File: src/rtl/tile_out_scheduler_pkg.sv
// Shared types and widths for the output-tile write-back scheduler.
package tile_sched_pkg;

  localparam int unsigned DIM_W  = 16;
  localparam int unsigned ADDR_W = 32;
  localparam int unsigned CH_W   = 16;

  typedef enum logic [2:0] {
    StIdle,
    StIssue,
    StWait,
    StAdvance,
    StFin
  } tile_sched_state_e;

  // Tile descriptor as seen by the compute engine.
  typedef struct packed {
    logic [CH_W-1:0]   ch;
    logic [DIM_W-1:0]  row;
    logic [DIM_W-1:0]  col;
    logic [DIM_W-1:0]  h;
    logic [DIM_W-1:0]  w;
    logic [ADDR_W-1:0] base;
  } tile_desc_t;

  // Elements per channel plane; wraps modulo 2^ADDR_W.
  function automatic logic [ADDR_W-1:0] plane_size(input logic [DIM_W-1:0] h,
                                                   input logic [DIM_W-1:0] w);
    logic [2*DIM_W-1:0] p;
    p = h * w;
    return ADDR_W'(p);
  endfunction

endpackage

File: src/rtl/tile_out_scheduler_if.sv
// Configuration, tile handshake and writer launch bundle for tile_out_scheduler.
interface tile_out_scheduler_if;
  import tile_sched_pkg::*;

  logic              start;
  logic [DIM_W-1:0]  cfg_img_h;
  logic [DIM_W-1:0]  cfg_img_w;
  logic [DIM_W-1:0]  cfg_tile_h;
  logic [DIM_W-1:0]  cfg_tile_w;
  logic [CH_W-1:0]   cfg_num_ch;
  logic [ADDR_W-1:0] cfg_base_addr;

  logic              tile_valid;
  logic              tile_ready;
  logic [CH_W-1:0]   tile_ch;

  logic              wr_start;
  logic [DIM_W-1:0]  wr_img_h;
  logic [DIM_W-1:0]  wr_img_w;
  logic [ADDR_W-1:0] wr_base_addr;
  logic [DIM_W-1:0]  wr_tile_out_row;
  logic [DIM_W-1:0]  wr_tile_out_col;
  logic [DIM_W-1:0]  wr_tile_out_h;
  logic [DIM_W-1:0]  wr_tile_out_w;
  logic              wr_done;

  logic              busy;
  logic              done;

  // Scheduler side.
  modport master (
    input  start, cfg_img_h, cfg_img_w, cfg_tile_h, cfg_tile_w, cfg_num_ch, cfg_base_addr,
    input  tile_ready, wr_done,
    output tile_valid, tile_ch, wr_start, wr_img_h, wr_img_w, wr_base_addr,
    output wr_tile_out_row, wr_tile_out_col, wr_tile_out_h, wr_tile_out_w, busy, done
  );

  // Controller / compute engine / writer side.
  modport slave (
    output start, cfg_img_h, cfg_img_w, cfg_tile_h, cfg_tile_w, cfg_num_ch, cfg_base_addr,
    output tile_ready, wr_done,
    input  tile_valid, tile_ch, wr_start, wr_img_h, wr_img_w, wr_base_addr,
    input  wr_tile_out_row, wr_tile_out_col, wr_tile_out_h, wr_tile_out_w, busy, done
  );

endinterface

File: src/rtl/tile_out_scheduler_tile_clip.sv
// Edge-tile clipping for one dimension: min(tile, extent - origin).
module tile_clip
  import tile_sched_pkg::*;
(
  input  logic [DIM_W-1:0] i_tile,
  input  logic [DIM_W-1:0] i_extent,
  input  logic [DIM_W-1:0] i_origin,
  output logic [DIM_W-1:0] o_size
);

  logic [DIM_W-1:0] w_remain;

  // Origin is always below extent when this result is used, so no underflow.
  always_comb begin
    w_remain = i_extent - i_origin;
    o_size   = (i_tile < w_remain) ? i_tile : w_remain;
  end

endmodule

File: src/rtl/tile_out_scheduler.sv
// Walks a C x H x W output image tile by tile, handshakes each descriptor and
// launches the tile writer, waiting for its completion before moving on.
module tile_out_scheduler
  import tile_sched_pkg::*;
(
  input  logic                 clk,
  input  logic                 rst,
  tile_out_scheduler_if.master bus
);

  tile_sched_state_e r_state, w_state_next;

  logic [DIM_W-1:0]  r_img_h, r_img_w, r_tile_h, r_tile_w;
  logic [CH_W-1:0]   r_num_ch;
  logic [ADDR_W-1:0] r_plane;
  tile_desc_t        r_desc;
  logic              r_wr_start;

  logic [DIM_W:0]    w_col_sum, w_row_sum;
  logic              w_col_wrap, w_row_wrap, w_last, w_cfg_zero;
  logic [CH_W:0]     w_ch_inc;
  logic [DIM_W-1:0]  w_next_row, w_next_col;
  logic [DIM_W-1:0]  w_clip_tile_h, w_clip_img_h, w_clip_row;
  logic [DIM_W-1:0]  w_clip_tile_w, w_clip_img_w, w_clip_col;
  logic [DIM_W-1:0]  w_clip_h, w_clip_w;

  // Next tile position; compares are one bit wider so the sums cannot wrap.
  always_comb begin
    w_col_sum  = {1'b0, r_desc.col} + {1'b0, r_tile_w};
    w_col_wrap = (w_col_sum >= {1'b0, r_img_w});
    w_row_sum  = {1'b0, r_desc.row} + {1'b0, r_tile_h};
    w_row_wrap = w_col_wrap && (w_row_sum >= {1'b0, r_img_h});
    w_ch_inc   = {1'b0, r_desc.ch} + 1'b1;
    w_last     = w_row_wrap && (w_ch_inc == {1'b0, r_num_ch});
    w_next_col = w_col_wrap ? '0 : w_col_sum[DIM_W-1:0];
    w_next_row = w_row_wrap ? '0 : (w_col_wrap ? w_row_sum[DIM_W-1:0] : r_desc.row);
    w_cfg_zero = (bus.cfg_img_h == '0) || (bus.cfg_img_w == '0) || (bus.cfg_tile_h == '0) ||
                 (bus.cfg_tile_w == '0) || (bus.cfg_num_ch == '0);
  end

  // Clip inputs come straight from cfg on start (not yet latched), else from registers.
  always_comb begin
    if (r_state == StIdle) begin
      w_clip_tile_h = bus.cfg_tile_h;
      w_clip_img_h  = bus.cfg_img_h;
      w_clip_row    = '0;
      w_clip_tile_w = bus.cfg_tile_w;
      w_clip_img_w  = bus.cfg_img_w;
      w_clip_col    = '0;
    end else begin
      w_clip_tile_h = r_tile_h;
      w_clip_img_h  = r_img_h;
      w_clip_row    = w_next_row;
      w_clip_tile_w = r_tile_w;
      w_clip_img_w  = r_img_w;
      w_clip_col    = w_next_col;
    end
  end

  tile_clip u_clip_h (
    .i_tile   (w_clip_tile_h),
    .i_extent (w_clip_img_h),
    .i_origin (w_clip_row),
    .o_size   (w_clip_h)
  );

  tile_clip u_clip_w (
    .i_tile   (w_clip_tile_w),
    .i_extent (w_clip_img_w),
    .i_origin (w_clip_col),
    .o_size   (w_clip_w)
  );

  // State register.
  always_ff @(posedge clk) begin
    if (rst) r_state <= StIdle;
    else     r_state <= w_state_next;
  end

  // Next-state decode.
  always_comb begin
    w_state_next = r_state;
    case (r_state)
      StIdle:    if (bus.start) w_state_next = w_cfg_zero ? StFin : StIssue;
      StIssue:   if (bus.tile_ready) w_state_next = StWait;
      StWait:    if (bus.wr_done) w_state_next = StAdvance;
      StAdvance: w_state_next = w_last ? StFin : StIssue;
      StFin:     w_state_next = StIdle;
      default:   w_state_next = StIdle;
    endcase
  end

  // Outputs decoded from state plus registered descriptor fields.
  always_comb begin
    bus.tile_valid      = (r_state == StIssue);
    bus.busy            = (r_state != StIdle);
    bus.done            = (r_state == StFin);
    bus.wr_start        = r_wr_start;
    bus.tile_ch         = r_desc.ch;
    bus.wr_img_h        = r_img_h;
    bus.wr_img_w        = r_img_w;
    bus.wr_base_addr    = r_desc.base;
    bus.wr_tile_out_row = r_desc.row;
    bus.wr_tile_out_col = r_desc.col;
    bus.wr_tile_out_h   = r_desc.h;
    bus.wr_tile_out_w   = r_desc.w;
  end

  // Config latch, tile walk and writer start pulse.
  always_ff @(posedge clk) begin
    if (rst) begin
      r_img_h    <= '0;
      r_img_w    <= '0;
      r_tile_h   <= '0;
      r_tile_w   <= '0;
      r_num_ch   <= '0;
      r_plane    <= '0;
      r_desc     <= '0;
      r_wr_start <= 1'b0;
    end else begin
      r_wr_start <= (r_state == StIssue) && bus.tile_ready;
      case (r_state)
        StIdle: begin
          if (bus.start) begin
            r_img_h     <= bus.cfg_img_h;
            r_img_w     <= bus.cfg_img_w;
            r_tile_h    <= bus.cfg_tile_h;
            r_tile_w    <= bus.cfg_tile_w;
            r_num_ch    <= bus.cfg_num_ch;
            r_plane     <= plane_size(bus.cfg_img_h, bus.cfg_img_w);
            r_desc.ch   <= '0;
            r_desc.row  <= '0;
            r_desc.col  <= '0;
            r_desc.h    <= w_clip_h;
            r_desc.w    <= w_clip_w;
            r_desc.base <= bus.cfg_base_addr;
          end
        end
        StAdvance: begin
          r_desc.row <= w_next_row;
          r_desc.col <= w_next_col;
          r_desc.h   <= w_clip_h;
          r_desc.w   <= w_clip_w;
          if (w_row_wrap) begin
            r_desc.ch   <= w_ch_inc[CH_W-1:0];
            r_desc.base <= r_desc.base + r_plane;
          end
        end
        default: ;
      endcase
    end
  end

endmodule

File: src/flat_wrapper.sv
// flat-port wrapper written by rule: the top's interface ports become plain ports
module tile_out_scheduler_flat import tile_sched_pkg::*;
  (clk, rst, bus_start, bus_cfg_img_h, bus_cfg_img_w, bus_cfg_tile_h, bus_cfg_tile_w, bus_cfg_num_ch, bus_cfg_base_addr, bus_tile_ready, bus_wr_done, bus_tile_valid, bus_tile_ch, bus_wr_start, bus_wr_img_h, bus_wr_img_w, bus_wr_base_addr, bus_wr_tile_out_row, bus_wr_tile_out_col, bus_wr_tile_out_h, bus_wr_tile_out_w, bus_busy, bus_done);
  tile_out_scheduler_if bus_i ();
  input  logic clk;
  input  logic rst;
  input wire logic [$bits(bus_i.start)-1:0] bus_start;
  input wire logic [$bits(bus_i.cfg_img_h)-1:0] bus_cfg_img_h;
  input wire logic [$bits(bus_i.cfg_img_w)-1:0] bus_cfg_img_w;
  input wire logic [$bits(bus_i.cfg_tile_h)-1:0] bus_cfg_tile_h;
  input wire logic [$bits(bus_i.cfg_tile_w)-1:0] bus_cfg_tile_w;
  input wire logic [$bits(bus_i.cfg_num_ch)-1:0] bus_cfg_num_ch;
  input wire logic [$bits(bus_i.cfg_base_addr)-1:0] bus_cfg_base_addr;
  input wire logic [$bits(bus_i.tile_ready)-1:0] bus_tile_ready;
  input wire logic [$bits(bus_i.wr_done)-1:0] bus_wr_done;
  output wire logic [$bits(bus_i.tile_valid)-1:0] bus_tile_valid;
  output wire logic [$bits(bus_i.tile_ch)-1:0] bus_tile_ch;
  output wire logic [$bits(bus_i.wr_start)-1:0] bus_wr_start;
  output wire logic [$bits(bus_i.wr_img_h)-1:0] bus_wr_img_h;
  output wire logic [$bits(bus_i.wr_img_w)-1:0] bus_wr_img_w;
  output wire logic [$bits(bus_i.wr_base_addr)-1:0] bus_wr_base_addr;
  output wire logic [$bits(bus_i.wr_tile_out_row)-1:0] bus_wr_tile_out_row;
  output wire logic [$bits(bus_i.wr_tile_out_col)-1:0] bus_wr_tile_out_col;
  output wire logic [$bits(bus_i.wr_tile_out_h)-1:0] bus_wr_tile_out_h;
  output wire logic [$bits(bus_i.wr_tile_out_w)-1:0] bus_wr_tile_out_w;
  output wire logic [$bits(bus_i.busy)-1:0] bus_busy;
  output wire logic [$bits(bus_i.done)-1:0] bus_done;
  assign bus_i.start = bus_start;
  assign bus_i.cfg_img_h = bus_cfg_img_h;
  assign bus_i.cfg_img_w = bus_cfg_img_w;
  assign bus_i.cfg_tile_h = bus_cfg_tile_h;
  assign bus_i.cfg_tile_w = bus_cfg_tile_w;
  assign bus_i.cfg_num_ch = bus_cfg_num_ch;
  assign bus_i.cfg_base_addr = bus_cfg_base_addr;
  assign bus_i.tile_ready = bus_tile_ready;
  assign bus_i.wr_done = bus_wr_done;
  assign bus_tile_valid = bus_i.tile_valid;
  assign bus_tile_ch = bus_i.tile_ch;
  assign bus_wr_start = bus_i.wr_start;
  assign bus_wr_img_h = bus_i.wr_img_h;
  assign bus_wr_img_w = bus_i.wr_img_w;
  assign bus_wr_base_addr = bus_i.wr_base_addr;
  assign bus_wr_tile_out_row = bus_i.wr_tile_out_row;
  assign bus_wr_tile_out_col = bus_i.wr_tile_out_col;
  assign bus_wr_tile_out_h = bus_i.wr_tile_out_h;
  assign bus_wr_tile_out_w = bus_i.wr_tile_out_w;
  assign bus_busy = bus_i.busy;
  assign bus_done = bus_i.done;
  tile_out_scheduler u_core (.clk(clk), .rst(rst), .bus(bus_i));
endmodule
File: config.mk
export PLATFORM = asap7
export DESIGN_NAME = tile_out_scheduler_flat
export DESIGN_NICKNAME = d
export VERILOG_FILES = /design/src/rtl/tile_out_scheduler_pkg.sv /design/src/rtl/tile_out_scheduler_if.sv /design/src/rtl/tile_out_scheduler_tile_clip.sv /design/src/rtl/tile_out_scheduler.sv /design/src/flat_wrapper.sv
export SDC_FILE = /design/constraint.sdc
export NUM_CORES = 1
export LEC_CHECK = 0
export ABC_AREA = 1
export BUFFER_PORTS_ARGS = -buffer_cell BUFx2_ASAP7_75t_R
export CORE_MARGIN = 0.5
export CORE_UTILIZATION = 45
export CORNER = TC
export DETAILED_ROUTE_END_ITERATION = 8
export PLACE_DENSITY = 0.71
export SETUP_SLACK_MARGIN = 50.0
export SLEW_MARGIN = 10
export SYNTH_ARGS = -nofsm -noshare
export SYNTH_HDL_FRONTEND = slang
export SYNTH_HIERARCHICAL = 1
export SYNTH_MINIMUM_KEEP_SIZE = 0
export SYNTH_SLANG_ARGS = --single-unit
File: constraint.sdc
# times in ps, capacitances in fF
create_clock -name clk -period 1450 [get_ports clk]
set_input_delay 0 -clock clk [delete_from_list [all_inputs] [get_ports clk]]
set_output_delay 0 -clock clk [all_outputs]
set_load 1 [all_outputs]
# Word-level counts from Yosys, hierarchy flattened
# Cells that the tools add are included.
# classes
add_sub_neg,6
multipliers,1
div,0
order_cmp,4
eq_ne,9
shifts,0
mux,21
bitwise_logic,0
reduce_logical,19
# op_table
op,count
one-hot mux 112 bit (2 select lines),1
2-to-1 mux 16 bit,12
2-to-1 mux 112 bit,1
zero test 16 bit,5
adder 16 x 16 -> 17 bit,2
>= comparator 17 x 16 -> 1 bit,2
adder 32 bit,1
< comparator 16 bit,2
multiplier 16 x 16 -> 32 bit,1
2-to-1 mux 32 bit,1
subtractor 16 bit,2
"adder 16 x 1 -> 17 bit, second input constant",1
equality test 17 x 16 -> 1 bit,1
2-to-1 mux 3 bit,5
one-hot mux 3 bit (4 select lines),1
"equality test 3 x 2 -> 1 bit, second input constant",2
"!= test 2 bit, second input constant",3
AND reduction 3 bit,2
logical OR 1 bit,4
AND reduction 2 bit,2
"equality test 3 x 1 -> 1 bit, second input constant",1
"equality test 3 bit, second input constant",1
logical AND 1 bit,3
zero test 3 bit,1
3 further kinds,3
# totals
reg_bits,228
latch_bits,0
mem_bits_rw,0
mem_bits_ro,0
inputBits,117
wordCells,74
n_memories,0

# Longest topological paths before layout
# Gate-level depths: netlist (run 1).
# logic_depth
depth_word,10
mapped_depth,50

# By module
# The synthesis (run 1) kept the hierarchy.
# modules_own_cells
mod,instances,cells_each,area_each_um2
tile_out_scheduler,1,3223,360.170
tile_clip,2,387,40.416

# Least setup slack after synthesis (run 1)
# No wires, ideal clock.
# synth_timing
path_type,flip-flop to flip-flop
start,register u_core.r_tile_w[1]
end,register u_core.r_desc (netlist bit u_core/bus.wr_tile_out_h[14])
setup_ps,19.5
arrival_ps,1143.2
required_time_ps,1430.5
slack_ps,287.3
stages_incl_launch_ff,46
path_buffers,2
period_less_slack_ps,1162.7
cell_sequence,DFFHQNx1 -> INVx1 -> FAx1 -> OAI21x1 -> NAND2x2 -> INVx1 -> NAND2x1 -> NAND2x1 -> NAND2x1 -> NAND2x1 -> AND2x4 -> OA22x2 -> FAx1 -> FAx1 -> INVx1 -> FAx1 -> AND2x2 -> AO21x1 -> [... 10 more ...] -> OA211x2 -> XOR2x2 -> NOR2x1 -> AOI21x1 -> INVx2 -> AOI21x1 -> OAI21x1 -> NAND2x1 -> NAND2x1 -> NAND2x1 -> AO21x1 -> OAI21x1 -> INVx4 -> BUFx12f -> NAND3x2 -> NAND2x2 -> OA21x2 -> OA21x2
# synth_via
elab_chain_len,10
word_cells_on_any_way,11
# synth_rtl
element,line_no,source
from (decl),tile_out_scheduler.sv:13,"logic [DIM_W-1:0] r_img_h, r_img_w, r_tile_h, r_tile_w;"
from (signal assigned),tile_out_scheduler.sv:128,r_tile_w <= bus.cfg_tile_w;
adder 16 x 16 -> 17 bit *,tile_out_scheduler.sv:29,"w_col_sum = {1'b0, r_desc.col} + {1'b0, r_tile_w};"
>= comparator 17 x 16 -> 1 bit *,tile_out_scheduler.sv:30,"w_col_wrap = (w_col_sum >= {1'b0, r_img_w});"
2-to-1 mux 16 bit / logical AND 1 bit (equally long branches),"tile_out_scheduler.sv:36, tile_out_scheduler.sv:32",
2-to-1 mux 16 bit *,tile_out_scheduler.sv:36,w_next_row = w_row_wrap ? '0 : (w_col_wrap ? w_row_sum[DIM_W-1:0] : r_desc.row);
2-to-1 mux 16 bit *,tile_out_scheduler.sv:43,if (r_state == StIdle) begin
named net u_core.w_clip_row[10],tile_out_scheduler.sv:23,"logic [DIM_W-1:0] w_clip_tile_h, w_clip_img_h, w_clip_row;"
subtractor 16 bit *,tile_out_scheduler_tile_clip.sv:15,w_remain = i_extent - i_origin;
< comparator 16 bit,tile_out_scheduler_tile_clip.sv:16,o_size = (i_tile < w_remain) ? i_tile : w_remain;
2-to-1 mux 16 bit *,tile_out_scheduler_tile_clip.sv:16,
named net u_core.w_clip_h[14],tile_out_scheduler.sv:25,"logic [DIM_W-1:0] w_clip_h, w_clip_w;"
2-to-1 mux 112 bit,tile_out_scheduler.sv:124,if (bus.start) begin
one-hot mux 112 bit (2 select lines) *,tile_out_scheduler.sv:122,case (r_state)
to (decl),tile_out_scheduler.sv:16,tile_desc_t r_desc;
# The timed path passes the listed nets; every way through them passes the cells marked *. The select of a mux whose other input is x is not followed.
# A chain may end at the register's enable or synchronous reset.

# Worst setup path after layout (run 1)
# layout_timing
start,register u_core.r_tile_w[0]
end,register u_core.r_desc (netlist bit u_core/bus.wr_tile_out_h[2])
# The elaborated chain is that of the path after synthesis.

==> run_summary.xml, run 1 <==
<?xml version="1.0" encoding="UTF-8"?>
<metrics>
  <group name="setup_path">
    <metric name="end_kind" unit="">register</metric>
    <metric name="cp_max_stage_delay" unit="ps">80</metric>
    <metric name="worstPathMaxFanout" unit="">20</metric>
    <metric name="start_kind" unit="">register</metric>
    <metric name="cp_data_arrival_time" unit="ps">1399</metric>
    <metric name="crit_required" unit="ps">1528</metric>
    <metric name="r2r_startpoint" unit="">u_core/r_tile_w[0]</metric>
    <metric name="regToRegEndpoint" unit="">u_core/bus.wr_tile_out_h[2]</metric>
    <metric name="worst_path_cell_with_the_longest_stage_delay" unit="">DFFHQNx1_ASAP7_75t_R</metric>
    <metric name="critical_path.most_common_cell" unit="">NAND2x1_ASAP7_75t_R</metric>
    <metric name="worstSetupPathType" unit="">reg2reg</metric>
    <metric name="ff2ff_path_depth" unit="">47</metric>
    <metric name="timing.reg2reg.setup_slack" unit="ps">129</metric>
  </group>
  <group name="clocking">
    <metric name="clock_edge_transition_at_the_registers_on_the_reported_setup_and_hold_paths" unit="ps">17</metric>
    <metric name="cts.path.max_buffers" unit="">3</metric>
    <metric name="clkSinkCount" unit="">228</metric>
    <metric name="post_cts_resize_count" unit="">0</metric>
    <metric name="htreeDepth" unit="">1</metric>
    <metric name="ctsRootBufferMaster" unit="">BUFx8_ASAP7_75t_R</metric>
    <metric name="tritoncts" unit="">built</metric>
    <metric name="number_of_buffers_created_by_cts" unit="">16</metric>
    <metric name="worst_skew_pair_later_pin_latency" unit="ps">90</metric>
  </group>
  <group name="timing">
    <metric name="clock_skew" unit="ps">11.0</metric>
    <metric name="tightestPinTransition" unit="ps">281</metric>
    <metric name="finalHoldViolCount" unit="">0</metric>
    <metric name="worst_slew_margin_rel" unit="%">12.1</metric>
    <metric name="final.setup.tns" unit="ps">0</metric>
    <metric name="period_share" unit="%">91.1</metric>
    <metric name="maxSlewViolCount" unit="">0</metric>
    <metric name="grt_setup_unrepaired" unit="">false</metric>
    <metric name="post-route-min-period" unit="ps">1321</metric>
    <metric name="setup_viol" unit="">0</metric>
    <metric name="fmaxAchievable" unit="MHz">757</metric>
    <metric name="final_critical_path_setup_slack" unit="ps">129</metric>
  </group>
  <group name="synthesis">
    <metric name="yosys.area_share.simple" unit="%">28.9</metric>
    <metric name="synthesis.nets" unit="">4312</metric>
    <metric name="synth_area_per_cell" unit="um^2">0.110</metric>
    <metric name="synth_cell_type_count" unit="">46</metric>
    <metric name="synth_comb_area_leader" unit="">simple AND/OR/NAND/NOR gates</metric>
    <metric name="synthAdderAreaFrac" unit="%">9.43</metric>
    <metric name="synth.cell_area" unit="um^2">441</metric>
    <metric name="ys_warn_count" unit="">35</metric>
    <metric name="synthCells" unit="">3997</metric>
    <metric name="synth_seq_area_share" unit="%">15.1</metric>
    <metric name="post_synth_xor_area_fraction" unit="%">11.1</metric>
    <metric name="synth_compound_gate_area_share" unit="%">24.5</metric>
    <metric name="ys_seq_elements" unit="">228</metric>
  </group>
  <group name="drt">
    <metric name="wl_per_cell" unit="um">2.18</metric>
    <metric name="drt-initial-drc-count" unit="">495</metric>
    <metric name="drcViolationCount" unit="">0</metric>
    <metric name="routed_wirelength" unit="um">10400</metric>
    <metric name="routed-via-count" unit="">33500</metric>
    <metric name="drt-pass1-iter-count" unit="">4</metric>
    <metric name="route.detailed.vias_per_inst" unit="">7.04</metric>
    <metric name="antenna_violating_nets_post_route" unit="">0</metric>
  </group>
  <group name="global_route">
    <metric name="number_of_global_route_vias_before_repair" unit="">31800</metric>
    <metric name="wire_length_of_the_first_global_routing_pass" unit="um">16200</metric>
    <metric name="globalRouteOverflowTotal" unit="">0</metric>
    <metric name="maximum_number_of_pins_on_one_net_before_global_route_repair" unit="">108</metric>
    <metric name="grt_use_total" unit="%">12.0</metric>
  </group>
  <group name="layout">
    <metric name="stdcell_area" unit="um^2">487</metric>
    <metric name="num_antenna_cells" unit="">0</metric>
    <metric name="area_growth_syn_to_layout" unit="%">10.4</metric>
    <metric name="nFillCells" unit="">5116</metric>
    <metric name="fin_nets" unit="">4769</metric>
    <metric name="final_layout_size_suffix_gt1_share" unit="%">39.0</metric>
    <metric name="ff_latch_area" unit="um^2">66.5</metric>
    <metric name="final_common_cell" unit="">INVx1_ASAP7_75t_R</metric>
    <metric name="multi_input_comb_area" unit="um^2">326</metric>
    <metric name="most_used_cells_in_the_layout_excluding_fill_and_tap_cells" unit="">INVx1_ASAP7_75t_R, BUFx2_ASAP7_75t_R, AND2x2_ASAP7_75t_R</metric>
  </group>
  <group name="placement">
    <metric name="placement.io_buffers" unit="">264</metric>
    <metric name="dpl_worst_slack" unit="ps">104</metric>
    <metric name="placed_cell_area" unit="um^2">455</metric>
    <metric name="dp_hpwl" unit="um">7860</metric>
    <metric name="routabilityCongestion" unit="">0.589</metric>
  </group>
  <group name="floorplanning">
    <metric name="io_pins" unit="">265</metric>
    <metric name="die_w" unit="um">32.3</metric>
    <metric name="die-area" unit="um^2">1040</metric>
    <metric name="floorplan.initialDensity" unit="%">45.5</metric>
    <metric name="die_height" unit="um">32.3</metric>
    <metric name="core" unit="um^2">969</metric>
    <metric name="num_rows" unit="">115</metric>
  </group>
  <group name="run_status">
    <metric name="outcome" unit="">finished clean</metric>
  </group>
  <group name="worst_hold_path">
    <metric name="whs_path_depth" unit="">7</metric>
    <metric name="timing.hold.worst.class" unit="">in2reg</metric>
    <metric name="min-delay-start" unit="">bus_cfg_num_ch[12]</metric>
    <metric name="hold_path_end" unit="">u_core/r_num_ch[12]</metric>
  </group>
  <group name="flow_run">
    <metric name="max-cap-violations" unit="">0</metric>
  </group>
</metrics>
-- state kept, by name (all words and copies together) (netlist names) --
register                    cells
u_core/bus.wr_tile_out_row     16
u_core/bus.wr_tile_out_w       16
u_core/r_tile_h                16
u_core/r_num_ch                16
u_core/bus.tile_ch             16
u_core/bus.wr_img_h            16
u_core/bus.wr_img_w            16
u_core/bus.wr_tile_out_h       16
u_core/bus.wr_tile_out_col     16
u_core/r_plane                 32
u_core/r_tile_w                16
u_core/bus.wr_start             1
u_core/bus.wr_base_addr        32
u_core/r_state                  3
-- through the flow --
stage                     instances  utilization, %  hold WS (ps)
after floorplan                3997               -          2.57
after global placement         4376            46.9          24.8
after detailed placement       4376            46.9          25.5
after CTS                      4747            50.2         0.104
after global routing           4752            50.2          2.94
final                          4752            50.2          6.22
-- worst max-delay path, delay by kind of cell (launching register included) --
kind,cells,cell delay [ps]
buffers and inverters,7,214
flip-flops,1,80
AO/OA/AOI/OAI,15,397
adder cells (fa/ha/maj),5,180
AND/OR/NAND/NOR,20,413
-- cells in the mapped netlist, drive strengths merged --
| master | number | area, um^2 |
|---|---|---|
| INV | 751 | 33.1 |
| AND2 | 441 | 39.2 |
| NOR2 | 361 | 32.7 |
| NAND2 | 356 | 32.4 |
| AOI21 | 251 | 29.3 |
| OAI21 | 242 | 28.2 |
| XOR2 | 240 | 38.5 |
| DFFHQN | 228 | 66.5 |
| AO21 | 201 | 17.6 |
| OA21 | 199 | 20.3 |
| FA | 198 | 40.4 |
| BUF | 191 | 15.6 |
| NAND3 | 69 | 13.7 |
| XNOR2 | 64 | 10.3 |
| AND3 | 51 | 4.46 |
| OA211 | 39 | 4.55 |
| AO32 | 21 | 2.45 |
| OR4 | 14 | 1.43 |
| OR2 | 11 | 0.962 |
| AOI22 | 9 | 1.31 |
| MAJ | 9 | 1.18 |
| OR3 | 8 | 0.700 |
| OR5 | 8 | 0.933 |
| AO22 | 7 | 0.919 |
| AO221 | 5 | 0.729 |
| OAI22 | 5 | 0.729 |
| NOR3 | 4 | 0.642 |
| OA22 | 4 | 0.583 |
| AND4 | 3 | 0.306 |
| AOI211 | 3 | 0.525 |
| AOI221 | 2 | 0.408 |
| AND5 | 1 | 0.117 |
| AO31 | 1 | 0.233 |
-- final cells by class --
class	instances	area share (%)
clock inverters	5	0.0989
repair buffers	630	9.58
well taps	288	1.73
inverters	751	6.83
multi-input cells	2827	66.9
clock buffers	23	1.17
flip-flops and latches	228	13.7
-- cell families (layout without fill, tap and decap cells) --
family                     after synthesis  after routing
adders and majority gates              207            207
and+or+nand+nor                       1327           1327
buffers and inverters                  942           1409
DFF                                    228            228
AOI/OAI and AO/OA                      989            989
xor gates and xnor gates               304            304
-- per-layer routing --
layer	part of all wire [%]	vias to the layer above	GRT usage (%)	wire length, um
M7	0	-	0	0
M6	0	0	0	0
M2	38	18600	27.5	3900
M5	3.1	0	2.23	321
M4	8.2	262	1.91	850
M1	-	12900	-	-
M3	51	1774	26.1	5300
-- what timing repair did --
action,in CTS,in global routing
endpoints found under the hold margin,128,0
hold buffers,343,0
setup buffers,0,4
endpoints found under the setup margin,0,15
-- worst max-delay path by stage --
| stage | start | endpoint | slack, ps |
|---|---|---|---|
| floorplan | u_core/r_tile_w[1] | u_core/bus.wr_tile_out_h[14] | 287 |
| global placement | u_core/r_tile_w[1] | u_core/bus.wr_tile_out_h[8] | 129 |
| detailed placement | u_core/r_tile_w[1] | u_core/bus.wr_tile_out_h[10] | 104 |
| CTS | u_core/r_tile_w[0] | u_core/bus.wr_tile_out_h[13] | 103 |
| global route | u_core/r_tile_w[1] | u_core/bus.wr_tile_out_h[13] | 66 |
| finish | u_core/r_tile_w[0] | u_core/bus.wr_tile_out_h[2] | 129 |
Power of run 1 is not shown: default switching activity piles up to over one toggle a cycle in this logic, so the estimate is an artifact.
==> run 2: changes to the inputs <==
--- a/config.mk
+++ b/config.mk
@@ -5,7 +5,6 @@
 export SDC_FILE = /design/constraint.sdc
 export NUM_CORES = 1
 export LEC_CHECK = 0
-export ABC_AREA = 1
 export BUFFER_PORTS_ARGS = -buffer_cell BUFx2_ASAP7_75t_R
 export CORE_MARGIN = 0.5
 export CORE_UTILIZATION = 45
==> run 2 against run 1 <==
Clock skew is 2.4 ps lower. Final cell count fell by 6.5%. Global-route usage grew 0.27 points. Non-clock buffer count decreased by 48. Routed wire length up 3.6%. Sequential share of layout area grew 0.34 points.
==> run_summary.xml, run 2 <==
<?xml version="1.0" encoding="UTF-8"?>
<metrics>
  <group name="layout">
    <metric name="ff_latch_area" unit="um^2">66.5</metric>
    <metric name="nFillCells" unit="">4964</metric>
    <metric name="most_used_cells_in_the_layout_excluding_fill_and_tap_cells" unit="">INVx1_ASAP7_75t_R, BUFx2_ASAP7_75t_R, AND2x2_ASAP7_75t_R</metric>
    <metric name="num_antenna_cells" unit="">0</metric>
    <metric name="stdcell_area" unit="um^2">475</metric>
    <metric name="fin_nets" unit="">4458</metric>
    <metric name="final_layout_size_suffix_gt1_share" unit="%">50.5</metric>
    <metric name="area_growth_syn_to_layout" unit="%">9.07</metric>
    <metric name="final_common_cell" unit="">INVx1_ASAP7_75t_R</metric>
    <metric name="multi_input_comb_area" unit="um^2">325</metric>
    <metric name="final_non_filler_cells" unit="">4441</metric>
  </group>
  <group name="setup_path">
    <metric name="path_buf_inv" unit="">3</metric>
    <metric name="worstSetupStartpoint" unit="">u_core/r_tile_w[0]</metric>
    <metric name="worstSetupPathType" unit="">reg2reg</metric>
    <metric name="worstPathMaxFanout" unit="">30</metric>
    <metric name="worst_path_cell_with_the_longest_stage_delay" unit="">DFFHQNx1_ASAP7_75t_R</metric>
    <metric name="start_kind" unit="">register</metric>
    <metric name="end_kind" unit="">register</metric>
    <metric name="cp_data_arrival_time" unit="ps">1431</metric>
    <metric name="cp_max_stage_delay" unit="ps">72</metric>
    <metric name="r2r_startpoint" unit="">u_core/r_tile_w[0]</metric>
    <metric name="worst_path_dominant_cell_family" unit="">compound AO/OA/AOI/OAI gates</metric>
    <metric name="crit_required" unit="ps">1528</metric>
  </group>
  <group name="worst_hold_path">
    <metric name="min-delay-start" unit="">bus_cfg_img_w[7]</metric>
    <metric name="timing.hold.worst.class" unit="">in2reg</metric>
  </group>
  <group name="placement">
    <metric name="placed_cell_area" unit="um^2">446</metric>
    <metric name="numPlacedInstances" unit="">4115</metric>
    <metric name="routabilityCongestion" unit="">0.591</metric>
    <metric name="dp_hpwl" unit="um">8120</metric>
    <metric name="placement.io_buffers" unit="">264</metric>
  </group>
  <group name="floorplanning">
    <metric name="floorplan.initialDensity" unit="%">45.2</metric>
    <metric name="die_height" unit="um">32.1</metric>
    <metric name="num_rows" unit="">115</metric>
    <metric name="die_w" unit="um">32.1</metric>
    <metric name="core" unit="um^2">964</metric>
    <metric name="io_pins" unit="">265</metric>
    <metric name="die-area" unit="um^2">1030</metric>
  </group>
  <group name="clocking">
    <metric name="cts.path.max_buffers" unit="">3</metric>
    <metric name="ctsRootBufferMaster" unit="">BUFx8_ASAP7_75t_R</metric>
    <metric name="worst_skew_pair_later_pin_latency" unit="ps">87</metric>
    <metric name="clkSinkCount" unit="">228</metric>
    <metric name="number_of_buffers_created_by_cts" unit="">17</metric>
    <metric name="htreeDepth" unit="">1</metric>
    <metric name="clock_edge_transition_at_the_registers_on_the_reported_setup_and_hold_paths" unit="ps">17</metric>
    <metric name="tritoncts" unit="">built</metric>
  </group>
  <group name="power_and_ir_drop">
    <metric name="leakage" unit="nW">400</metric>
    <metric name="powerDensity" unit="nW/um^2">4630</metric>
    <metric name="power.ir.vdd_worst" unit="V">0.00502</metric>
  </group>
  <group name="timing">
    <metric name="finalHoldViolCount" unit="">0</metric>
    <metric name="final.hold.worst_slack" unit="ps">4.66</metric>
    <metric name="clock_skew" unit="ps">8.57</metric>
    <metric name="final.setup.tns" unit="ps">0</metric>
    <metric name="setup_viol" unit="">0</metric>
    <metric name="period_share" unit="%">93.3</metric>
    <metric name="fmaxAchievable" unit="MHz">739</metric>
    <metric name="worst_slew_margin_rel" unit="%">15.7</metric>
    <metric name="post-route-min-period" unit="ps">1353</metric>
    <metric name="grt_setup_unrepaired" unit="">false</metric>
    <metric name="tightestPinTransition" unit="ps">270</metric>
    <metric name="maxSlewViolCount" unit="">0</metric>
  </group>
  <group name="drt">
    <metric name="wire_length_on_m4" unit="um">1070</metric>
    <metric name="routed_wirelength" unit="um">10700</metric>
    <metric name="drcViolationCount" unit="">0</metric>
    <metric name="wl_m3" unit="um">5370</metric>
    <metric name="wl_per_cell" unit="um">2.42</metric>
    <metric name="drt-pass1-iter-count" unit="">5</metric>
    <metric name="routed-via-count" unit="">34000</metric>
    <metric name="route.detailed.vias_per_inst" unit="">7.66</metric>
    <metric name="wl_m2" unit="um">3980</metric>
    <metric name="drt-initial-drc-count" unit="">878</metric>
    <metric name="antenna_violating_nets_post_route" unit="">0</metric>
  </group>
  <group name="global_route">
    <metric name="grt_use_total" unit="%">12.2</metric>
    <metric name="number_of_global_route_vias_before_repair" unit="">31200</metric>
    <metric name="globalRouteOverflowTotal" unit="">0</metric>
    <metric name="wire_length_of_the_first_global_routing_pass" unit="um">16500</metric>
    <metric name="maximum_number_of_pins_on_one_net_before_global_route_repair" unit="">113</metric>
  </group>
  <group name="synthesis">
    <metric name="ys_warn_count" unit="">35</metric>
    <metric name="synthesis.nets" unit="">4099</metric>
    <metric name="post_synth_top_area_cell" unit="">DFFHQNx1_ASAP7_75t_R</metric>
    <metric name="synth_area_per_cell" unit="um^2">0.115</metric>
    <metric name="most_numerous_cell_in_the_yosys_netlist" unit="">INVx1_ASAP7_75t_R</metric>
    <metric name="ys_seq_elements" unit="">228</metric>
    <metric name="async_reset_ff_share" unit="%">0</metric>
    <metric name="synthTopCellsByCount" unit="">INVx1_ASAP7_75t_R, AND2x2_ASAP7_75t_R, DFFHQNx1_ASAP7_75t_R</metric>
    <metric name="synth_seq_area_share" unit="%">15.3</metric>
    <metric name="synthCells" unit="">3784</metric>
    <metric name="synth.area.top_cells" unit="">DFFHQNx1_ASAP7_75t_R, FAx1_ASAP7_75t_R, AND2x2_ASAP7_75t_R, XNOR2x2_ASAP7_75t_R, INVx1_ASAP7_75t_R</metric>
    <metric name="synth_cell_type_count" unit="">54</metric>
    <metric name="synth.cell_area" unit="um^2">435</metric>
    <metric name="synth_top_cell_area_share" unit="%">15.3</metric>
    <metric name="ys.flop_type" unit="">DFFHQNx1_ASAP7_75t_R</metric>
  </group>
  <group name="flow_run">
    <metric name="max-cap-violations" unit="">0</metric>
  </group>
  <group name="run_status">
    <metric name="outcome" unit="">finished clean</metric>
  </group>
</metrics>
==> run 2: changes by cell type after synthesis, sizes merged, moves of 139 or more <==
| cell | before | now |
|---|---|---|
| NOR2 | 361 | 125 |
| AOI21 | 251 | 29 |
| OA211 | 39 | 209 |
| NAND2 | 356 | 217 |
| INV | 751 | 584 |
| OAI21 | 242 | 60 |
==> run 2: stage by stage <==
stage                     setup WS, ps  utilization (%)  power [mW]
after floorplan                    188                -        1.85
after global placement            70.3             46.3        2.01
after detailed placement          59.1             46.3        2.01
after CTS                         59.2             49.2        2.19
after global routing              51.5             49.3        2.28
final                             97.4             49.3        2.20
==> run 2: logic make-up after synthesis <==
group	after synthesis	share of synthesized area, %
and+or+nand+nor	1255	26.2
AOI/OAI and AO/OA	841	23.6
buffers and inverters	826	10.2
xor gates and xnor gates	339	12.5
adders and majority gates	295	12.2
DFF	228	15.3
==> run 2: power breakdown <==
part	total, mW	internal (mW)	switching [mW]
Sequential	0.275	0.239	0.0358
Combinational	1.76	0.893	0.866
Clock	0.162	0.0864	0.0759
Total	2.20	1.22	0.978
==> run 2: tightest hold or removal path, cell delays in order <==
cell                 delay (ps)
BUFx2_ASAP7_75t_R            35
OR2x2_ASAP7_75t_R            33
OA211x2_ASAP7_75t_R          32
==> run 2: layer usage <==
| layer | up-vias | global-route usage (%) | part of all wire, % |
|---|---|---|---|
| M1 | 12800 | - | - |
| M7 | - | 0.129 | 0.12 |
| M4 | 233 | 2.25 | 9.9 |
| M6 | 2 | 0.00608 | 0 |
| M5 | 4 | 2.18 | 3.0 |
| M3 | 2093 | 25.8 | 50 |
| M2 | 18900 | 29.0 | 37 |
==> run 2: layout make-up <==
class,instances,area share [%]
Multi-Input combinational cell,2730,68.4
Sequential cell,228,14.0
Timing Repair Buffer,582,9.07
Inverter,584,5.40
Tap cell,288,1.77
Clock buffer,25,1.26
Clock inverter,4,0.126
==> run 2: final timing paths <==
path	to	slack, ps	depth (start not counted)
worst max-delay path	u_core/bus.wr_tile_out_h[1]	97	39
worst min-delay path	u_core/bus.wr_img_w[7]	5	3
worst max register to register	u_core/bus.wr_tile_out_h[1]	97	39
worst min register to register	u_core/bus.wr_tile_out_row[10]	68	1
==> run 2: timing repair <==
item | in CTS | in global routing
hold buffers | 296 | 0
gates resized for setup | 0 | 2
setup endpoints to repair | 0 | 15
hold endpoints to repair | 97 | 0
setup buffers | 0 | 1
(Power assumes the default switching activity.)
==> run 3: changes to the inputs <==
--- a/config.mk
+++ b/config.mk
@@ -6,6 +6,7 @@
 export NUM_CORES = 1
 export LEC_CHECK = 0
 export BUFFER_PORTS_ARGS = -buffer_cell BUFx2_ASAP7_75t_R
+export CORE_ASPECT_RATIO = 0.8
 export CORE_MARGIN = 0.5
 export CORE_UTILIZATION = 45
 export CORNER = TC
==> run 3 against run 2 <==
Routed wire length rose by 2.4%. Critical path depth up 1. Register-to-register slack got worse by 8 ps. Critical endpoint is now u_core/bus.wr_tile_out_h[8]. Die area is essentially flat. Clock skew down 0.26 ps. Highest routed layer is now M6. Non-clock buffer count shrank 1. Utilization rose by 0.28 points. Largest power group unchanged. Fmax down 0.60%. First-iteration DRC count is 3.5% lower. Final cell count shrank 0.81%. Sequential share of layout area hardly changed. Hold slack worse by 2.1 ps.
==> run_summary.xml, run 3 (synthesis results as in run 2) <==
<?xml version="1.0" encoding="UTF-8"?>
<metrics>
  <group name="drt">
    <metric name="wl_m2" unit="um">4230</metric>
    <metric name="drcViolationCount" unit="">0</metric>
    <metric name="routed-via-count" unit="">34500</metric>
    <metric name="routed_wirelength" unit="um">11000</metric>
    <metric name="drt-initial-drc-count" unit="">847</metric>
    <metric name="wl_m3" unit="um">5210</metric>
    <metric name="antenna_violating_nets_post_route" unit="">0</metric>
    <metric name="wl_per_cell" unit="um">2.50</metric>
    <metric name="drt-pass1-iter-count" unit="">4</metric>
    <metric name="wire_length_on_m4" unit="um">1270</metric>
    <metric name="route.detailed.vias_per_inst" unit="">7.84</metric>
  </group>
  <group name="layout">
    <metric name="fin_nets" unit="">4456</metric>
    <metric name="final_design_utilization" unit="%">49.5</metric>
    <metric name="final_layout_size_suffix_gt1_share" unit="%">50.4</metric>
    <metric name="num_antenna_cells" unit="">0</metric>
    <metric name="final_common_cell" unit="">INVx1_ASAP7_75t_R</metric>
    <metric name="most_used_cells_in_the_layout_excluding_fill_and_tap_cells" unit="">INVx1_ASAP7_75t_R, BUFx2_ASAP7_75t_R, AND2x2_ASAP7_75t_R</metric>
    <metric name="area_growth_syn_to_layout" unit="%">8.79</metric>
    <metric name="final_non_filler_cells" unit="">4405</metric>
    <metric name="stdcell_area" unit="um^2">474</metric>
  </group>
  <group name="timing">
    <metric name="final.setup.tns" unit="ps">0</metric>
    <metric name="period_share" unit="%">93.8</metric>
    <metric name="post-route-min-period" unit="ps">1361</metric>
    <metric name="finalHoldViolCount" unit="">0</metric>
    <metric name="clock_skew" unit="ps">8.31</metric>
    <metric name="final.hold.worst_slack" unit="ps">2.59</metric>
    <metric name="fmaxAchievable" unit="MHz">735</metric>
    <metric name="grt_setup_unrepaired" unit="">false</metric>
    <metric name="tightestPinTransition" unit="ps">265</metric>
    <metric name="maxSlewViolCount" unit="">0</metric>
    <metric name="setup_viol" unit="">0</metric>
    <metric name="worst_slew_margin_rel" unit="%">17.2</metric>
    <metric name="final_critical_path_setup_slack" unit="ps">89.3</metric>
  </group>
  <group name="setup_path">
    <metric name="cp_data_arrival_time" unit="ps">1441</metric>
    <metric name="start_kind" unit="">register</metric>
    <metric name="worst_path_cell_with_the_longest_stage_delay" unit="">DFFHQNx1_ASAP7_75t_R</metric>
    <metric name="worstSetupPathType" unit="">reg2reg</metric>
    <metric name="end_kind" unit="">register</metric>
    <metric name="worstPathMaxFanout" unit="">30</metric>
    <metric name="crit_required" unit="ps">1530</metric>
    <metric name="cp_max_stage_delay" unit="ps">76</metric>
  </group>
  <group name="floorplanning">
    <metric name="die_height" unit="um">28.8</metric>
    <metric name="core" unit="um^2">956</metric>
    <metric name="floorplan.initialDensity" unit="%">45.5</metric>
    <metric name="num_rows" unit="">102</metric>
    <metric name="io_pins" unit="">265</metric>
    <metric name="die_w" unit="um">35.8</metric>
    <metric name="die-area" unit="um^2">1030</metric>
  </group>
  <group name="clocking">
    <metric name="tritoncts" unit="">built</metric>
    <metric name="number_of_buffers_created_by_cts" unit="">16</metric>
    <metric name="cts.path.max_buffers" unit="">3</metric>
    <metric name="ctsRootBufferMaster" unit="">BUFx8_ASAP7_75t_R</metric>
    <metric name="clock_edge_transition_at_the_registers_on_the_reported_setup_and_hold_paths" unit="ps">18</metric>
    <metric name="worst_skew_pair_later_pin_latency" unit="ps">89</metric>
    <metric name="clkSinkCount" unit="">228</metric>
    <metric name="htreeDepth" unit="">1</metric>
  </group>
  <group name="placement">
    <metric name="numPlacedInstances" unit="">4084</metric>
    <metric name="routabilityCongestion" unit="">0.597</metric>
    <metric name="dpl_worst_slack" unit="ps">64.9</metric>
    <metric name="placed_cell_area" unit="um^2">445</metric>
    <metric name="dp_hpwl" unit="um">8240</metric>
    <metric name="placement.io_buffers" unit="">264</metric>
  </group>
  <group name="global_route">
    <metric name="wire_length_of_the_first_global_routing_pass" unit="um">16700</metric>
    <metric name="maximum_number_of_pins_on_one_net_before_global_route_repair" unit="">110</metric>
    <metric name="globalRouteOverflowTotal" unit="">0</metric>
    <metric name="number_of_global_route_vias_before_repair" unit="">31500</metric>
    <metric name="grt_use_total" unit="%">12.5</metric>
  </group>
  <group name="flow_run">
    <metric name="max-cap-violations" unit="">0</metric>
  </group>
  <group name="power_and_ir_drop">
    <metric name="post-layout-total-power" unit="mW">2.19</metric>
    <metric name="powerDensity" unit="nW/um^2">4630</metric>
    <metric name="leakage" unit="nW">400</metric>
    <metric name="power.ir.vdd_worst" unit="V">0.00474</metric>
  </group>
  <group name="run_status">
    <metric name="outcome" unit="">finished clean</metric>
  </group>
  <group name="worst_hold_path">
    <metric name="timing.hold.worst.class" unit="">in2reg</metric>
  </group>
</metrics>
[run 3: cell count changes in the layout (fill, tap and decap cells not counted), sizes merged]
| cell | previous run | this run |
|---|---|---|
| INV | 587 | 586 |
| BUF | 607 | 605 |
| CKINVDC | 1 | 0 |
[run 3: critical path, delay by kind of cell, from the launching register on]
family,cells,cell delay [ps]
adders and majority gates,8,240
buffers and inverters,3,86
and+or+nand+nor,12,414
xor gates and xnor gates,3,108
AOI/OAI and AO/OA,14,411
DFF,1,76
[run 3: worst paths after layout]
kind                               endpoint  cells after the start                           start  slack [ps]
max             u_core/bus.wr_tile_out_h[8]                     40              u_core/r_tile_w[0]          89
min                  u_core/bus.wr_img_w[9]                      3                bus_cfg_img_w[9]           3
max reg2reg     u_core/bus.wr_tile_out_h[8]                     40              u_core/r_tile_w[0]          89
min reg2reg  u_core/bus.wr_tile_out_row[10]                      1  u_core/bus.wr_tile_out_row[10]          68
[run 3: power breakdown]
group	internal, mW	total (mW)	switching [mW]	leakage [nW]
Combinational	0.891	1.75	0.860	339
Sequential	0.239	0.274	0.0355	51.2
Clock	0.0912	0.166	0.0745	9.97
Total	1.22	2.19	0.970	400
[run 3: repair_timing]
item                       CTS  global route
resized for setup            0             1
hold buffers               294             0
hold endpoints to repair   106             0
setup endpoints to repair    0            15
setup buffers                0             1
[run 3: cell type report]
class | instances | area, um^2
fill | 5013 | 483
clock buffer | 24 | 6.28
timing repair buffer | 581 | 42.9
multi-input combinational | 2730 | 325
clock inverter | 2 | 0.219
inverter | 584 | 25.6
tap | 256 | 7.46
sequential | 228 | 66.5
[run 3: routing by layer]
metal,global-route usage (%),vias up,part of all wire (%)
M7,0,-,0
M6,0,0,0.0091
M5,1.99,2,2.7
M4,3.12,259,12
M3,24.9,2207,47
M2,31.0,19200,38
M1,-,12800,-
